File: config.mk
export PLATFORM = asap7
export DESIGN_NAME = fetch_unit
export DESIGN_NICKNAME = d
export VERILOG_FILES = /design/src/rtl/fetch_unit.sv
export SDC_FILE = /design/constraint.sdc
export NUM_CORES = 1
export LEC_CHECK = 0
export ABC_AREA = 1
export BUFFER_PORTS_ARGS = -buffer_cell BUFx2_ASAP7_75t_R
export CORE_MARGIN = 1.5
export CORE_UTILIZATION = 61
export CORNER = TC
export CTS_BUF_LIST = BUFx4_ASAP7_75t_R
export DETAILED_ROUTE_END_ITERATION = 12
export MAX_ROUTING_LAYER = M5
export PLACE_DENSITY = 0.9
export SETUP_SLACK_MARGIN = 30.0
export SYNTH_ARGS = -nofsm -noshare
export SYNTH_HDL_FRONTEND = slang
export SYNTH_SLANG_ARGS = --single-unit
File: constraint.sdc
# times in ps, capacitances in fF
create_clock -name clk -period 566 [get_ports clk]
set_input_delay 56.6 -clock clk [delete_from_list [all_inputs] [get_ports clk]]
set_output_delay 56.6 -clock clk [all_outputs]
set_load 2 [all_outputs]
File: src/rtl/fetch_unit.sv
// Single-outstanding instruction fetch unit with a fixed memory read latency.
// Optional misaligned-redirect trap: define FETCH_ALIGN_CHECK_EN.
module fetch_unit #(
  parameter logic [31:0] START_PC     = 32'h8002_0000,
  parameter int          READ_LATENCY = 2
) (
  input  logic        clk,
  input  logic        rst_n,
  input  logic        redirect,
  input  logic [31:0] redirect_pc,
  input  logic        insn_ready,
  output logic        insn_valid,
  output logic [31:0] insn_out,
  output logic [31:0] pc_out,
  output logic        fault,
  output logic        mem_enable,
  output logic        mem_rd_wr,
  output logic [1:0]  mem_access_size,
  output logic [31:0] mem_addr,
  output logic [31:0] mem_data_in,
  input  logic        mem_busy,
  input  logic [31:0] mem_data_out
);

  typedef enum logic [1:0] {ISSUE, WAIT, HOLD, HALT} state_t;

  state_t      state, state_nxt;
  logic [3:0]  cnt;
  logic [31:0] pc;
  logic        pend;
  logic [31:0] pend_pc;
  logic        misal;
  logic [31:0] tgt;

  // mem_busy carries no sequencing meaning; the latency counter alone times reads.
  logic unused_ok;
  assign unused_ok = &{1'b0, mem_busy, redirect_pc[1:0]};

`ifdef FETCH_ALIGN_CHECK_EN
  logic fault_q;
  assign misal = redirect && (redirect_pc[1:0] != 2'b00);
  assign tgt   = redirect_pc;
  assign fault = fault_q;

  always_ff @(posedge clk or negedge rst_n) begin
    if (!rst_n)                      fault_q <= 1'b0;
    else if (state != HALT && misal) fault_q <= 1'b1;
  end
`else
  assign misal = 1'b0;
  assign tgt   = {redirect_pc[31:2], 2'b00};
  assign fault = 1'b0;
`endif

  always_ff @(posedge clk or negedge rst_n) begin
    if (!rst_n) state <= ISSUE;
    else        state <= state_nxt;
  end

  always_comb begin
    state_nxt = state;
    case (state)
      ISSUE: if (misal)                  state_nxt = HALT;
             else if (redirect)          state_nxt = ISSUE;
             else                        state_nxt = WAIT;
      WAIT:  if (misal)                  state_nxt = HALT;
             else if (cnt == 4'd0)       state_nxt = (pend || redirect) ? ISSUE : HOLD;
      HOLD:  if (misal)                  state_nxt = HALT;
             else if (redirect || insn_ready) state_nxt = ISSUE;
      HALT:                              state_nxt = HALT;
      default:                           state_nxt = ISSUE;
    endcase
  end

  always_ff @(posedge clk or negedge rst_n) begin
    if (!rst_n) begin
      pc         <= START_PC;
      cnt        <= 4'd0;
      pend       <= 1'b0;
      pend_pc    <= 32'd0;
      insn_valid <= 1'b0;
      insn_out   <= 32'd0;
      pc_out     <= 32'd0;
    end else if (misal) begin
      pend       <= 1'b0;
      insn_valid <= 1'b0;
    end else begin
      case (state)
        ISSUE: begin
          if (redirect) pc  <= tgt;
          else          cnt <= 4'(READ_LATENCY - 1);
        end
        WAIT: begin
          if (cnt != 4'd0) begin
            cnt <= cnt - 4'd1;
            if (redirect) begin
              pend    <= 1'b1;
              pend_pc <= tgt;
            end
          end else begin
            // Read data lands on this edge; a redirect seen during the wait drops it.
            pend <= 1'b0;
            if (redirect)  pc <= tgt;
            else if (pend) pc <= pend_pc;
            else begin
              insn_valid <= 1'b1;
              insn_out   <= mem_data_out;
              pc_out     <= pc;
              pc         <= pc + 32'd4;
            end
          end
        end
        HOLD: begin
          if (redirect) begin
            pc         <= tgt;
            insn_valid <= 1'b0;
          end else if (insn_ready) begin
            insn_valid <= 1'b0;
          end
        end
        default: ;
      endcase
    end
  end

  always_comb begin
    mem_enable      = 1'b0;
    mem_rd_wr       = 1'b0;
    mem_access_size = 2'b00;
    mem_addr        = pc;
    mem_data_in     = 32'd0;
    if (rst_n && state == ISSUE) begin
      mem_enable = 1'b1;
      mem_rd_wr  = 1'b1;
    end
  end

endmodule
# Word-level counts from Yosys, hierarchy flattened
# Cells that the tools add are included.
[word_totals]
register_bits = 134
input_bits = 69
out_inout_bits = 134
elab_cells = 65
[op_classes]
add_sub_neg = 2
eq_ne = 13
mux = 22
n_bitwise = 3
n_reduce_logical = 17
[op_table]
columns = ["operator", "n"]
rows = [
  ["$mux W32", 4],
  ["$pmux W32 S2", 1],
  ["$add A32 B3 Y32 const B", 1],
  ["$ne A2 B2 Y1 const B", 8],
  ["$mux W1", 9],
  ["$reduce_and A3 Y1", 3],
  ["$mux W4", 2],
  ["$pmux W2 S4", 1],
  ["$pmux W4 S2", 1],
  ["$mux W2", 3],
  ["$reduce_bool A2 Y1", 3],
  ["$reduce_and A5 Y1", 1],
  ["$eq A2 B2 Y1 const B", 2],
  ["$logic_not A4 Y1", 1],
  ["$reduce_and A2 Y1", 2],
  ["$reduce_and A4 Y1", 1],
  ["$reduce_bool A4 Y1", 1],
  ["$sub A4 B1 Y4 const B", 1],
  ["$ne A3 B3 Y1 const B", 1],
  ["$not A1 Y1", 3],
  ["$eq A2 B1 Y1 const B", 1],
  ["$logic_not A2 Y1", 1],
  ["$logic_or A1 B1 Y1", 2],
  ["$ne A2 B1 Y1 const B", 1],
  ["3 further kinds", 3],
]

# Depth between registers and ports, before layout
# Gate-level depths: netlist (run 1).
[depth]
word_depth = 5
mapped_depth = 10
ltp_nobuf = 9

# Least setup slack after synthesis (run 1)
# Ideal clock, no wire load.
[synth_path]
path_type = "register -> register"
startpoint = "register cnt[0]"
endpoint = "register pc[9] (netlist: mem_addr[9])"
setup_time_ps = 28.0
arrival_ps = 249.7
required_ps = 538.0
path_slack_ps = 288.3
path_stages_with_launch = 11
n_path_buf = 2
synth_period_minus_slack_ps = 277.7
path_cell_list = "DFFASRHQNx1 NAND2x2 NOR2x2 NAND2x2 AND2x4 INVx3 NAND2x2 BUFx12f BUFx12f AOI21x1 AOI22x1"
[synth_via]
elab_chain_cells = 3
[synth_rtl]
columns = ["element", "line", "text"]
rows = [
  ["from (decl)", "28", "logic [3:0] cnt;"],
  ["from (signal assigned)", "91", "else cnt <= 4'(READ_LATENCY - 1);"],
  ["from (signal assigned)", "95", "cnt <= cnt - 4'd1;"],
  ["$reduce_bool A4 Y1", "94", "if (cnt != 4'd0) begin"],
  ["$ne A2 B2 Y1 (no source line)", "--", ""],
  ["$reduce_and A3 Y1 (no source line)", "--", ""],
  ["to (signal assigned)", "90", "if (redirect) pc <= tgt;"],
  ["to (signal assigned)", "103", "if (redirect) pc <= tgt;"],
  ["to (signal assigned)", "104", "else if (pend) pc <= pend_pc;"],
  ["to (decl)", "29", "logic [31:0] pc;"],
]
# No other way between the ends.
# A chain may end at the register's enable or synchronous reset.

# Worst setup path after layout (run 1)
[layout_path]
startpoint = "register cnt[0]"
endpoint = "register pend_pc[28]"
[layout_via]
elab_chain_cells = 2
[layout_rtl]
columns = ["element", "line", "text"]
rows = [
  ["$reduce_bool A4 Y1", "94", ""],
  ["$reduce_and A3 Y1 (no source line)", "--", ""],
  ["to (signal assigned)", "98", "pend_pc <= tgt;"],
  ["to (decl)", "31", "logic [31:0] pend_pc;"],
]
# No other way between the ends.

==> flow_metrics.py, run 1 <==
metrics = {
    "timing": {
        "fin_hold_ws_ps": 4.509,
        "slew_headroom_pct": 24.43,
        "finalHoldViolCount": 0,
        "worst_slack_ps": 184.6,
        "max_freq_mhz": 2622,
        "fin_crit_ps": 381.4,
        "final.period_utilization_pct": 67.38,
        "setup_tns_ps": 0,
        "worst_slew_pin_slew_ps": 241.8,
        "rsz0062_at_grt": "false",
        "drv_slew": 0,
        "setup_viol": 0,
        "fin_worst_skew_ps": 5.988,
    },
    "critical_path": {
        "cpLargestDelayFamily": "simple AND/OR/NAND/NOR gates",
        "path_cells": "NAND2x2 -> NOR2x2 -> NAND2x2 -> AND3x1 -> BUFx10 -> NOR2x1 -> AO21x1",
        "arrival_ps": 451,
        "max_stage_delay_ps": 102,
        "path_depth": 7,
        "r2r_cells": 7,
        "critPathCaptureType": "flop",
        "path_class": "flop to flop",
        "cp-startpoint": "cnt[0]",
        "reg2reg_setup_slack_ps": 185,
        "crit_path_start_kind": "flop",
        "required_ps": 635,
        "r2r-end": "pend_pc[28]",
        "r2r_start": "cnt[0]",
        "crit_path_end": "pend_pc[28]",
        "critPathBufInv": 1,
        "path_common_cell": "NAND2x2",
        "cp_slowest_cell": "AND3x1",
        "crit_fanout": 43,
    },
    "yosys": {
        "synth_top_flop_cell": "DFFASRHQNx1",
        "synth-seq-cells": 130,
        "synth_warnings": 1,
        "synth_area_per_cell_sq_um": 0.1372,
        "async_flop_share_pct": 100.0,
        "ys_types": 35,
        "syn_area_sq_um": 112.4,
        "ys_seq_area_share_pct": 43.86,
        "synth_cells": 819,
    },
    "clock_tree": {
        "cts_resized": 0,
        "cts.hold.buffers_added": 21,
        "root_buffer": "BUFx4",
        "htreeDepth": 4,
        "cts_setup_buffers": 0,
        "path_clk_slew_ps": 23,
        "cts_buffers": 17,
        "numClockSinks": 130,
        "clock_path_buffers": 2,
        "cts_tree": "done",
        "clock_latency_ps": 75,
    },
    "global_route": {
        "grt_max_degree": 80,
        "grt_pass1_wl_microns": 3708,
        "grt_pass1_vias": 7068,
        "grt_usage_pct": 13.46,
        "overflow": 0,
    },
    "finish": {
        "final_area_sq_um": 134.2,
        "mostFrequentLayoutCell": "BUFx2",
        "nets": 1220,
        "fillers": 883,
        "regArea_sq_um": 49.28,
        "layout_common_cells": "215 x BUFx2, 140 x NOR2x1, 130 x DFFASRHQNx1, 130 x TIEHIx1, 111 x AO21x1",
        "antenna_cells": 0,
        "drive_above_1_share_pct": 30.01,
        "area_growth_pct": 19.45,
        "multi_input_area_sq_um": 50.10,
    },
    "status": {
        "status": "complete, no violations",
    },
    "routing": {
        "topRoutingLayerUsed": "M5",
        "route.m3.wl_microns": 1134,
        "wl_per_cell_microns": 1.938,
        "m2Wirelength_microns": 884,
        "drt-pass1-iter-count": 4,
        "first_iter_violations": 189,
        "dr_wl_m4_microns": 310,
        "via_per_inst": 6.455,
        "ant_nets": 0,
        "wl_microns": 2444,
        "drc": 0,
        "vias": 8140,
    },
    "placed_design": {
        "io_buffers": 160,
        "postPlaceCellArea_sq_um": 127.3,
        "post-place-ws_ps": 198.6,
        "place_congestion": 0.6269,
        "hpwlAfterDp_microns": 1777,
    },
    "die": {
        "coreArea_sq_um": 179.3,
        "die_h_microns": 16.57,
        "die_w_microns": 16.57,
        "row_count": 49,
        "initial_utilization_pct": 62.66,
        "die_area_sq_um": 274.6,
        "io_pins": 203,
    },
    "power": {
        "p_leak_nw": 86.14,
        "power_frac_seq_pct": 36.8,
        "internal_power_mw": 0.9166,
        "p_sw_mw": 0.7076,
        "p_sw_share_pct": 43.56,
        "pwr_density_cell_nw_per_um2": 12100,
        "ir_drop_v": 0.004767,
        "pwr-share-clk_pct": 10.4,
        "pwr-share-comb_pct": 52.8,
    },
    "min_path": {
        "hold_class": "input pin to flop",
    },
    "run": {
        "maxCapViolations": 0,
    },
}
## power groups by stage
stage | Combinational, mW | Sequential (mW) | Clock (mW)
after floorplan | 0.722 | 0.587 | 0
after global placement | 0.836 | 0.601 | 0
after detailed placement | 0.847 | 0.604 | 0
after CTS | 0.852 | 0.596 | 0.170
after global routing | 0.899 | 0.606 | 0.178
final | 0.858 | 0.598 | 0.169
## flip-flops by register name, summed over array words and instances, names as in the netlist
signal	count
insn_out	32
cnt	4
pend	1
pc_out	30
insn_valid	1
pend_pc	30
state	2
mem_addr	30
## logic make-up after synthesis
group	share of synthesized area [%]
simple gates	21.45
compound gates	21.70
buf+inv	11.47
other cells	0.07786
xor+xnor	1.440
flops	43.86
## per-stage QoR
step	utilization (%)	instances	total power [mW]
3_5_place_dp	71.01	1174	1.450
2_1_floorplan	-	986	1.309
4_1_cts	73.42	1226	1.618
3_3_place_gp	71.01	1174	1.437
6_report	74.84	1261	1.624
5_1_grt	74.84	1261	1.683
## metal layers
metal / up-vias / GRT usage, %
M1: 3035 / -
M2: 4297 / 25.67
M3: 683 / 18.74
M4: 125 / 2.970
M5: 0 / 3.721
M6: 0 / -
M7: - / -
## how the worst min path moves through the flow
stage | startpoint | cells past startpoint | end | slack, ps
after floorplan | rst_n | 0 | mem_addr[17] | 30
after global routing | redirect_pc[14] | 2 | pend_pc[14] | 0.5
after detailed placement | insn_valid | 1 | insn_valid | 59
final | redirect_pc[30] | 2 | pend_pc[30] | 5
after global placement | insn_valid | 1 | insn_valid | 57
after CTS | redirect_pc[15] | 2 | pend_pc[15] | 0.1
## cells in the mapped netlist (4+ instances only)
cell,count,area (sq um)
AO21x1,111,9.710
NOR2x2,4,0.5832
AND2x2,21,1.837
AOI22x1,5,0.7290
OA21x2,15,1.531
OAI22x1,5,0.7290
OAI21x1,31,3.616
AND2x4,15,2.187
AOI21x1,58,6.765
BUFx4f,10,1.166
AND3x1,4,0.3499
NOR2x1,140,12.25
XOR2x2,9,1.443
NAND2x2,7,1.021
BUFx2,52,3.791
DFFASRHQNx1,130,49.28
BUFx12f,6,1.575
INVx2,8,0.4666
NAND2x1,45,3.937
INVx1,102,4.461
BUFx6f,7,1.021
AO21x2,10,1.021
NAND3x1,5,0.8019
## cell type report
| type | instances | share of cell area [%] |
|---|---|---|
| Timing Repair Buffer | 224 | 12.45 |
| Clock inverter | 12 | 0.6410 |
| Tie cell | 169 | 5.508 |
| Multi-Input combinational cell | 497 | 37.33 |
| Clock buffer | 19 | 1.445 |
| Tap cell | 98 | 2.129 |
| Sequential cell | 130 | 36.72 |
| Inverter | 112 | 3.781 |
(Power assumes the default switching activity.)
==> run 2, diff against run 1 <==
- CORE_UTILIZATION: 61 -> 51
- PLACE_DENSITY: 0.9 -> 0.81
- clock period: 566 -> 330 ps (I/O delays scaled with it)
==> flow_metrics.py, run 2 (synthesis results as in run 1) <==
metrics = {
    "routing": {
        "dr_wl_m4_microns": 237,
        "wl_microns": 2433,
        "drt-pass1-iter-count": 4,
        "drc": 0,
        "vias": 8310,
        "first_iter_violations": 159,
        "via_per_inst": 6.070,
        "route.m3.wl_microns": 1135,
        "m2Wirelength_microns": 936,
        "ant_nets": 0,
        "topRoutingLayerUsed": "M5",
        "wl_per_cell_microns": 1.777,
    },
    "min_path": {
        "hold_class": "input pin to async pin",
    },
    "finish": {
        "area_growth_pct": 27.06,
        "nets": 1317,
        "largest-register": "insn_out",
        "drive_above_1_share_pct": 35.45,
        "antenna_cells": 0,
        "final_util_pct": 66.17,
        "mostFrequentLayoutCell": "BUFx2",
        "layout_common_cells": "288 x BUFx2, 140 x NOR2x1, 130 x DFFASRHQNx1, 130 x TIEHIx1, 111 x AO21x1",
        "largest_register_ffs": 32,
    },
    "timing": {
        "worst_slew_pin_slew_ps": 164.0,
        "final.period_utilization_pct": 90.78,
        "fin_crit_ps": 299.6,
        "max_freq_mhz": 3338,
        "slew_headroom_pct": 48.76,
        "fin_worst_skew_ps": 5.925,
        "fin_hold_ws_ps": 8.043,
        "rsz0062_at_grt": "true",
        "worst_slack_ps": 30.42,
        "setup_tns_ps": 0,
        "setup_viol": 0,
        "finalHoldViolCount": 0,
        "drv_slew": 0,
    },
    "global_route": {
        "overflow": 0,
        "grt_pass1_vias": 7709,
        "grt_pass1_wl_microns": 3879,
        "grt_usage_pct": 12.06,
        "grt_max_degree": 71,
    },
    "die": {
        "row_count": 54,
        "coreArea_sq_um": 215.7,
        "die_h_microns": 17.84,
        "die_w_microns": 17.84,
        "initial_utilization_pct": 52.08,
        "die_area_sq_um": 318.3,
        "io_pins": 203,
    },
    "power": {
        "ir_drop_v": 0.005685,
        "internal_power_mw": 1.619,
        "p_sw_mw": 1.223,
        "pwr_density_cell_nw_per_um2": 19910,
        "power_frac_seq_pct": 35.7,
        "pwr-share-clk_pct": 10.5,
        "p_sw_share_pct": 43.04,
        "p_leak_nw": 96.74,
        "pwr-share-comb_pct": 53.8,
    },
    "placed_design": {
        "hpwlAfterDp_microns": 1842,
        "post-place-ws_ps": 32.83,
        "place_congestion": 0.5797,
        "io_buffers": 160,
    },
    "critical_path": {
        "crit_fanout": 33,
        "max_stage_delay_ps": 82,
        "cp_slowest_cell": "DFFASRHQNx1",
        "path_class": "flop to flop",
        "critPathCaptureType": "flop",
        "crit_path_start_kind": "flop",
        "required_ps": 398,
        "path_cells": "INVx2 -> AND3x4 -> AND3x1 -> BUFx6f -> BUFx12f -> NOR2x1 -> AO21x1",
        "arrival_ps": 367,
    },
    "clock_tree": {
        "cts_tree": "done",
        "htreeDepth": 4,
        "path_clk_slew_ps": 25,
        "numClockSinks": 130,
        "clock_latency_ps": 75,
        "root_buffer": "BUFx4",
        "cts_buffers": 17,
        "clock_path_buffers": 2,
    },
    "run": {
        "maxCapViolations": 0,
    },
    "status": {
        "status": "complete, no violations",
    },
}
## run 2: metal layers
| metal | global-route usage (%) | vias up |
|---|---|---|
| M7 | - | - |
| M6 | - | 0 |
| M5 | 3.339 | 0 |
| M4 | 2.160 | 109 |
| M3 | 17.69 | 547 |
| M2 | 22.40 | 4424 |
| M1 | - | 3230 |
## run 2: worst paths after layout
check	start	endpoint	slack [ps]	cells after the start
max	state[0]	insn_out[20]	30	7
min	rst_n	cnt[3]	8	4
max reg2reg	state[0]	insn_out[20]	30	7
min reg2reg	insn_valid	insn_valid	57	1
max in group asynchronous	rst_n	mem_addr[17]	222	4
min in group clk	mem_data_out[28]	insn_out[28]	9	4
## run 2: power by group through the flow
stage               sequential [mW]  clock, mW  combinational, mW
floorplan                      1.01          0               1.24
global placement               1.02          0               1.47
detailed placement             1.03          0               1.49
CTS                            1.01      0.301               1.52
global route                   1.03      0.315               1.61
finish                         1.01      0.298               1.53
## run 2: through the flow
stage               instances  total power [mW]  cell area (sq um)
global route             1369             2.953              142.8
global placement         1203             2.493              129.7
detailed placement       1203             2.515              129.7
floorplan                 986             2.246              119.7
finish                   1369             2.842              142.8
CTS                      1364             2.835              142.1
## run 2: final cells by class
class / instances / area, sq um
repair buffers: 321 / 24.80
inverters: 112 / 5.074
flip-flops and latches: 130 / 49.28
fillers: 1191 / 72.97
clock inverters: 14 / 1.123
tie cells: 169 / 7.392
multi-input cells: 497 / 50.10
well taps: 108 / 3.149
clock buffers: 18 / 1.837
## run 2: repair_timing
action / 4_1_cts / 5_1_grt
hold buffers: 128 / 1
hold endpoints to repair: 108 / 2
setup buffers: 1 / 4
resized for setup: 0 / 6
endpoints found under the setup margin: 5 / 41
pin swaps: 0 / 0
## run 2: worst max-delay path, delay by kind of cell, from the launching register on
kind,cells,cell delay [ps]
compound gates,1,24
buf+inv,3,88
flops,1,82
simple gates,3,80
==> run 3, diff against run 2 <==
- BUFFER_PORTS_ARGS: -buffer_cell BUFx2_ASAP7_75t_R -> -buffer_cell BUFx3_ASAP7_75t_R
==> flow_metrics.py, run 3 (synthesis results as in run 1) <==
metrics = {
    "global_route": {
        "busiest_layer": "M2",
        "overflow": 0,
        "grt_pass1_wl_microns": 3988,
        "grtUsagem3_pct": 18.30,
        "grt_use_m2_pct": 23.03,
        "m4_usage_pct": 2.281,
        "grt_max_degree": 62,
        "grt_pass1_vias": 7798,
        "grt_usage_pct": 12.49,
    },
    "finish": {
        "finalNonFillerCells": 1375,
        "regArea_sq_um": 49.28,
        "drive_above_1_share_pct": 35.75,
        "nets": 1323,
        "mostFrequentLayoutCell": "BUFx3",
        "largest_register_ffs": 32,
        "antenna_cells": 0,
        "area_growth_pct": 29.46,
        "layout_common_cells": "179 x BUFx3, 140 x NOR2x1, 137 x BUFx2, 130 x DFFASRHQNx1, 130 x TIEHIx1",
        "multi_input_area_sq_um": 50.10,
        "fillers": 1113,
        "largest-register": "insn_out",
    },
    "clock_tree": {
        "path_clk_slew_ps": 26,
        "cts_tree": "done",
        "cts_buffers": 17,
        "clock_path_buffers": 2,
        "root_buffer": "BUFx4",
        "numClockSinks": 130,
        "clock_latency_ps": 78,
        "htreeDepth": 4,
    },
    "placed_design": {
        "hpwlAfterDp_microns": 1847,
        "dp.cells": 1203,
        "place_congestion": 0.5917,
        "io_buffers": 160,
    },
    "die": {
        "die_h_microns": 17.84,
        "io_pins": 203,
        "coreArea_sq_um": 215.7,
        "row_count": 54,
        "die_w_microns": 17.84,
        "die_area_sq_um": 318.3,
        "initial_utilization_pct": 52.08,
    },
    "routing": {
        "drt-pass1-iter-count": 4,
        "route.m3.wl_microns": 1171,
        "wl_microns": 2515,
        "first_iter_violations": 189,
        "vias": 8463,
        "drc": 0,
        "ant_nets": 0,
        "via_per_inst": 6.155,
        "dr_wl_m4_microns": 270,
        "wl_per_cell_microns": 1.829,
        "m2Wirelength_microns": 948,
    },
    "critical_path": {
        "arrival_ps": 361,
        "crit_fanout": 32,
        "path_class": "flop to flop",
        "cpLargestDelayFamily": "simple AND/OR/NAND/NOR gates",
        "critPathBufInv": 3,
        "cp_slowest_cell": "DFFASRHQNx1",
        "path_cells": "NAND2x2 -> NOR2x2 -> NAND2x2 -> INVx2 -> AND3x1 -> BUFx6f -> BUFx4f -> NOR2x1 -> AO21x1",
        "r2r_start": "cnt[0]",
        "path_common_cell": "NAND2x2",
        "required_ps": 390,
        "max_stage_delay_ps": 72,
        "cp-startpoint": "cnt[0]",
        "critPathCaptureType": "flop",
        "crit_path_start_kind": "flop",
    },
    "power": {
        "pwr-share-comb_pct": 54.5,
        "power_frac_seq_pct": 34.9,
        "ir_drop_v": 0.005768,
        "internal_power_mw": 1.672,
        "pwr-share-clk_pct": 10.7,
        "p_sw_mw": 1.244,
        "p_leak_nw": 102.2,
        "power.total_mw": 2.916,
        "pwr_density_cell_nw_per_um2": 20050,
        "p_sw_share_pct": 42.66,
    },
    "timing": {
        "setup_tns_ps": 0,
        "rsz0062_at_grt": "true",
        "finalHoldViolCount": 0,
        "fin_worst_skew_ps": 7.268,
        "slew_headroom_pct": 39.64,
        "max_freq_mhz": 3320,
        "drv_slew": 0,
        "fin_crit_ps": 301.2,
        "worst_slew_pin_slew_ps": 193.2,
        "final.period_utilization_pct": 91.27,
        "setup_viol": 0,
    },
    "min_path": {
        "hp-start": "redirect",
        "hold_class": "input pin to flop",
    },
    "run": {
        "maxCapViolations": 0,
    },
    "status": {
        "status": "complete, no violations",
    },
}
run 3: worst min-delay path, delay by kind of cell:
| family | cells | cell delay [ps] |
|---|---|---|
| compound gates | 1 | 18 |
| buf+inv | 1 | 17 |
| simple gates | 2 | 32 |
run 3: repair_timing:
| item | 4_1_cts | 5_1_grt |
|---|---|---|
| hold buffers | 131 | 6 |
| setup endpoints to repair | 42 | 46 |
| pin swaps | 0 | 0 |
| resized for setup | 0 | 4 |
| hold endpoints to repair | 138 | 9 |
| setup buffers | 1 | 2 |
run 3: area by class of cell:
| cell class | instances | share of cell area, % |
|---|---|---|
| clock buffers | 17 | 1.193 |
| clock inverters | 15 | 1.063 |
| inverters | 112 | 3.488 |
| multi-input cells | 497 | 34.44 |
| flip-flops and latches | 130 | 33.88 |
| well taps | 108 | 2.165 |
| tie cells | 169 | 5.082 |
| repair buffers | 327 | 18.68 |
run 3: layer usage:
metal | vias to the layer above | share of wire, %
M4 | 119 | 11
M3 | 603 | 47
M2 | 4499 | 38
M1 | 3242 | -
M6 | 0 | 0
M7 | - | 0
M5 | 0 | 4.9
run 3: per-stage QoR:
stage	setup WS (ps)	hold slack, ps	util, %	cell area [sq um]
after floorplan	52.31	6.332	-	119.7
after global placement	29.21	56.21	61.11	131.8
after detailed placement	27.06	56.39	61.11	131.8
after CTS	32.79	0.7737	67.10	144.8
after global routing	21.85	0.1196	67.42	145.5
final	28.81	4.679	67.42	145.5
run 3: final timing paths:
check | end | slack [ps] | cells after the start
max | insn_out[4] | 29 | 9
min | state[1] | 5 | 4
max reg2reg | insn_out[4] | 29 | 9
min reg2reg | insn_valid | 57 | 1
max in group asynchronous | insn_out[1] | 194 | 6
min in group asynchronous | pc_out[29] | 17 | 5
run 3: power by group through the flow:
| stage | registers [mW] | clock network [mW] | logic (mW) |
|---|---|---|---|
| after floorplan | 1.01 | 0 | 1.24 |
| after global placement | 1.03 | 0 | 1.53 |
| after detailed placement | 1.03 | 0 | 1.55 |
| after CTS | 1.02 | 0.315 | 1.58 |
| after global routing | 1.03 | 0.330 | 1.67 |
| final | 1.02 | 0.311 | 1.59 |
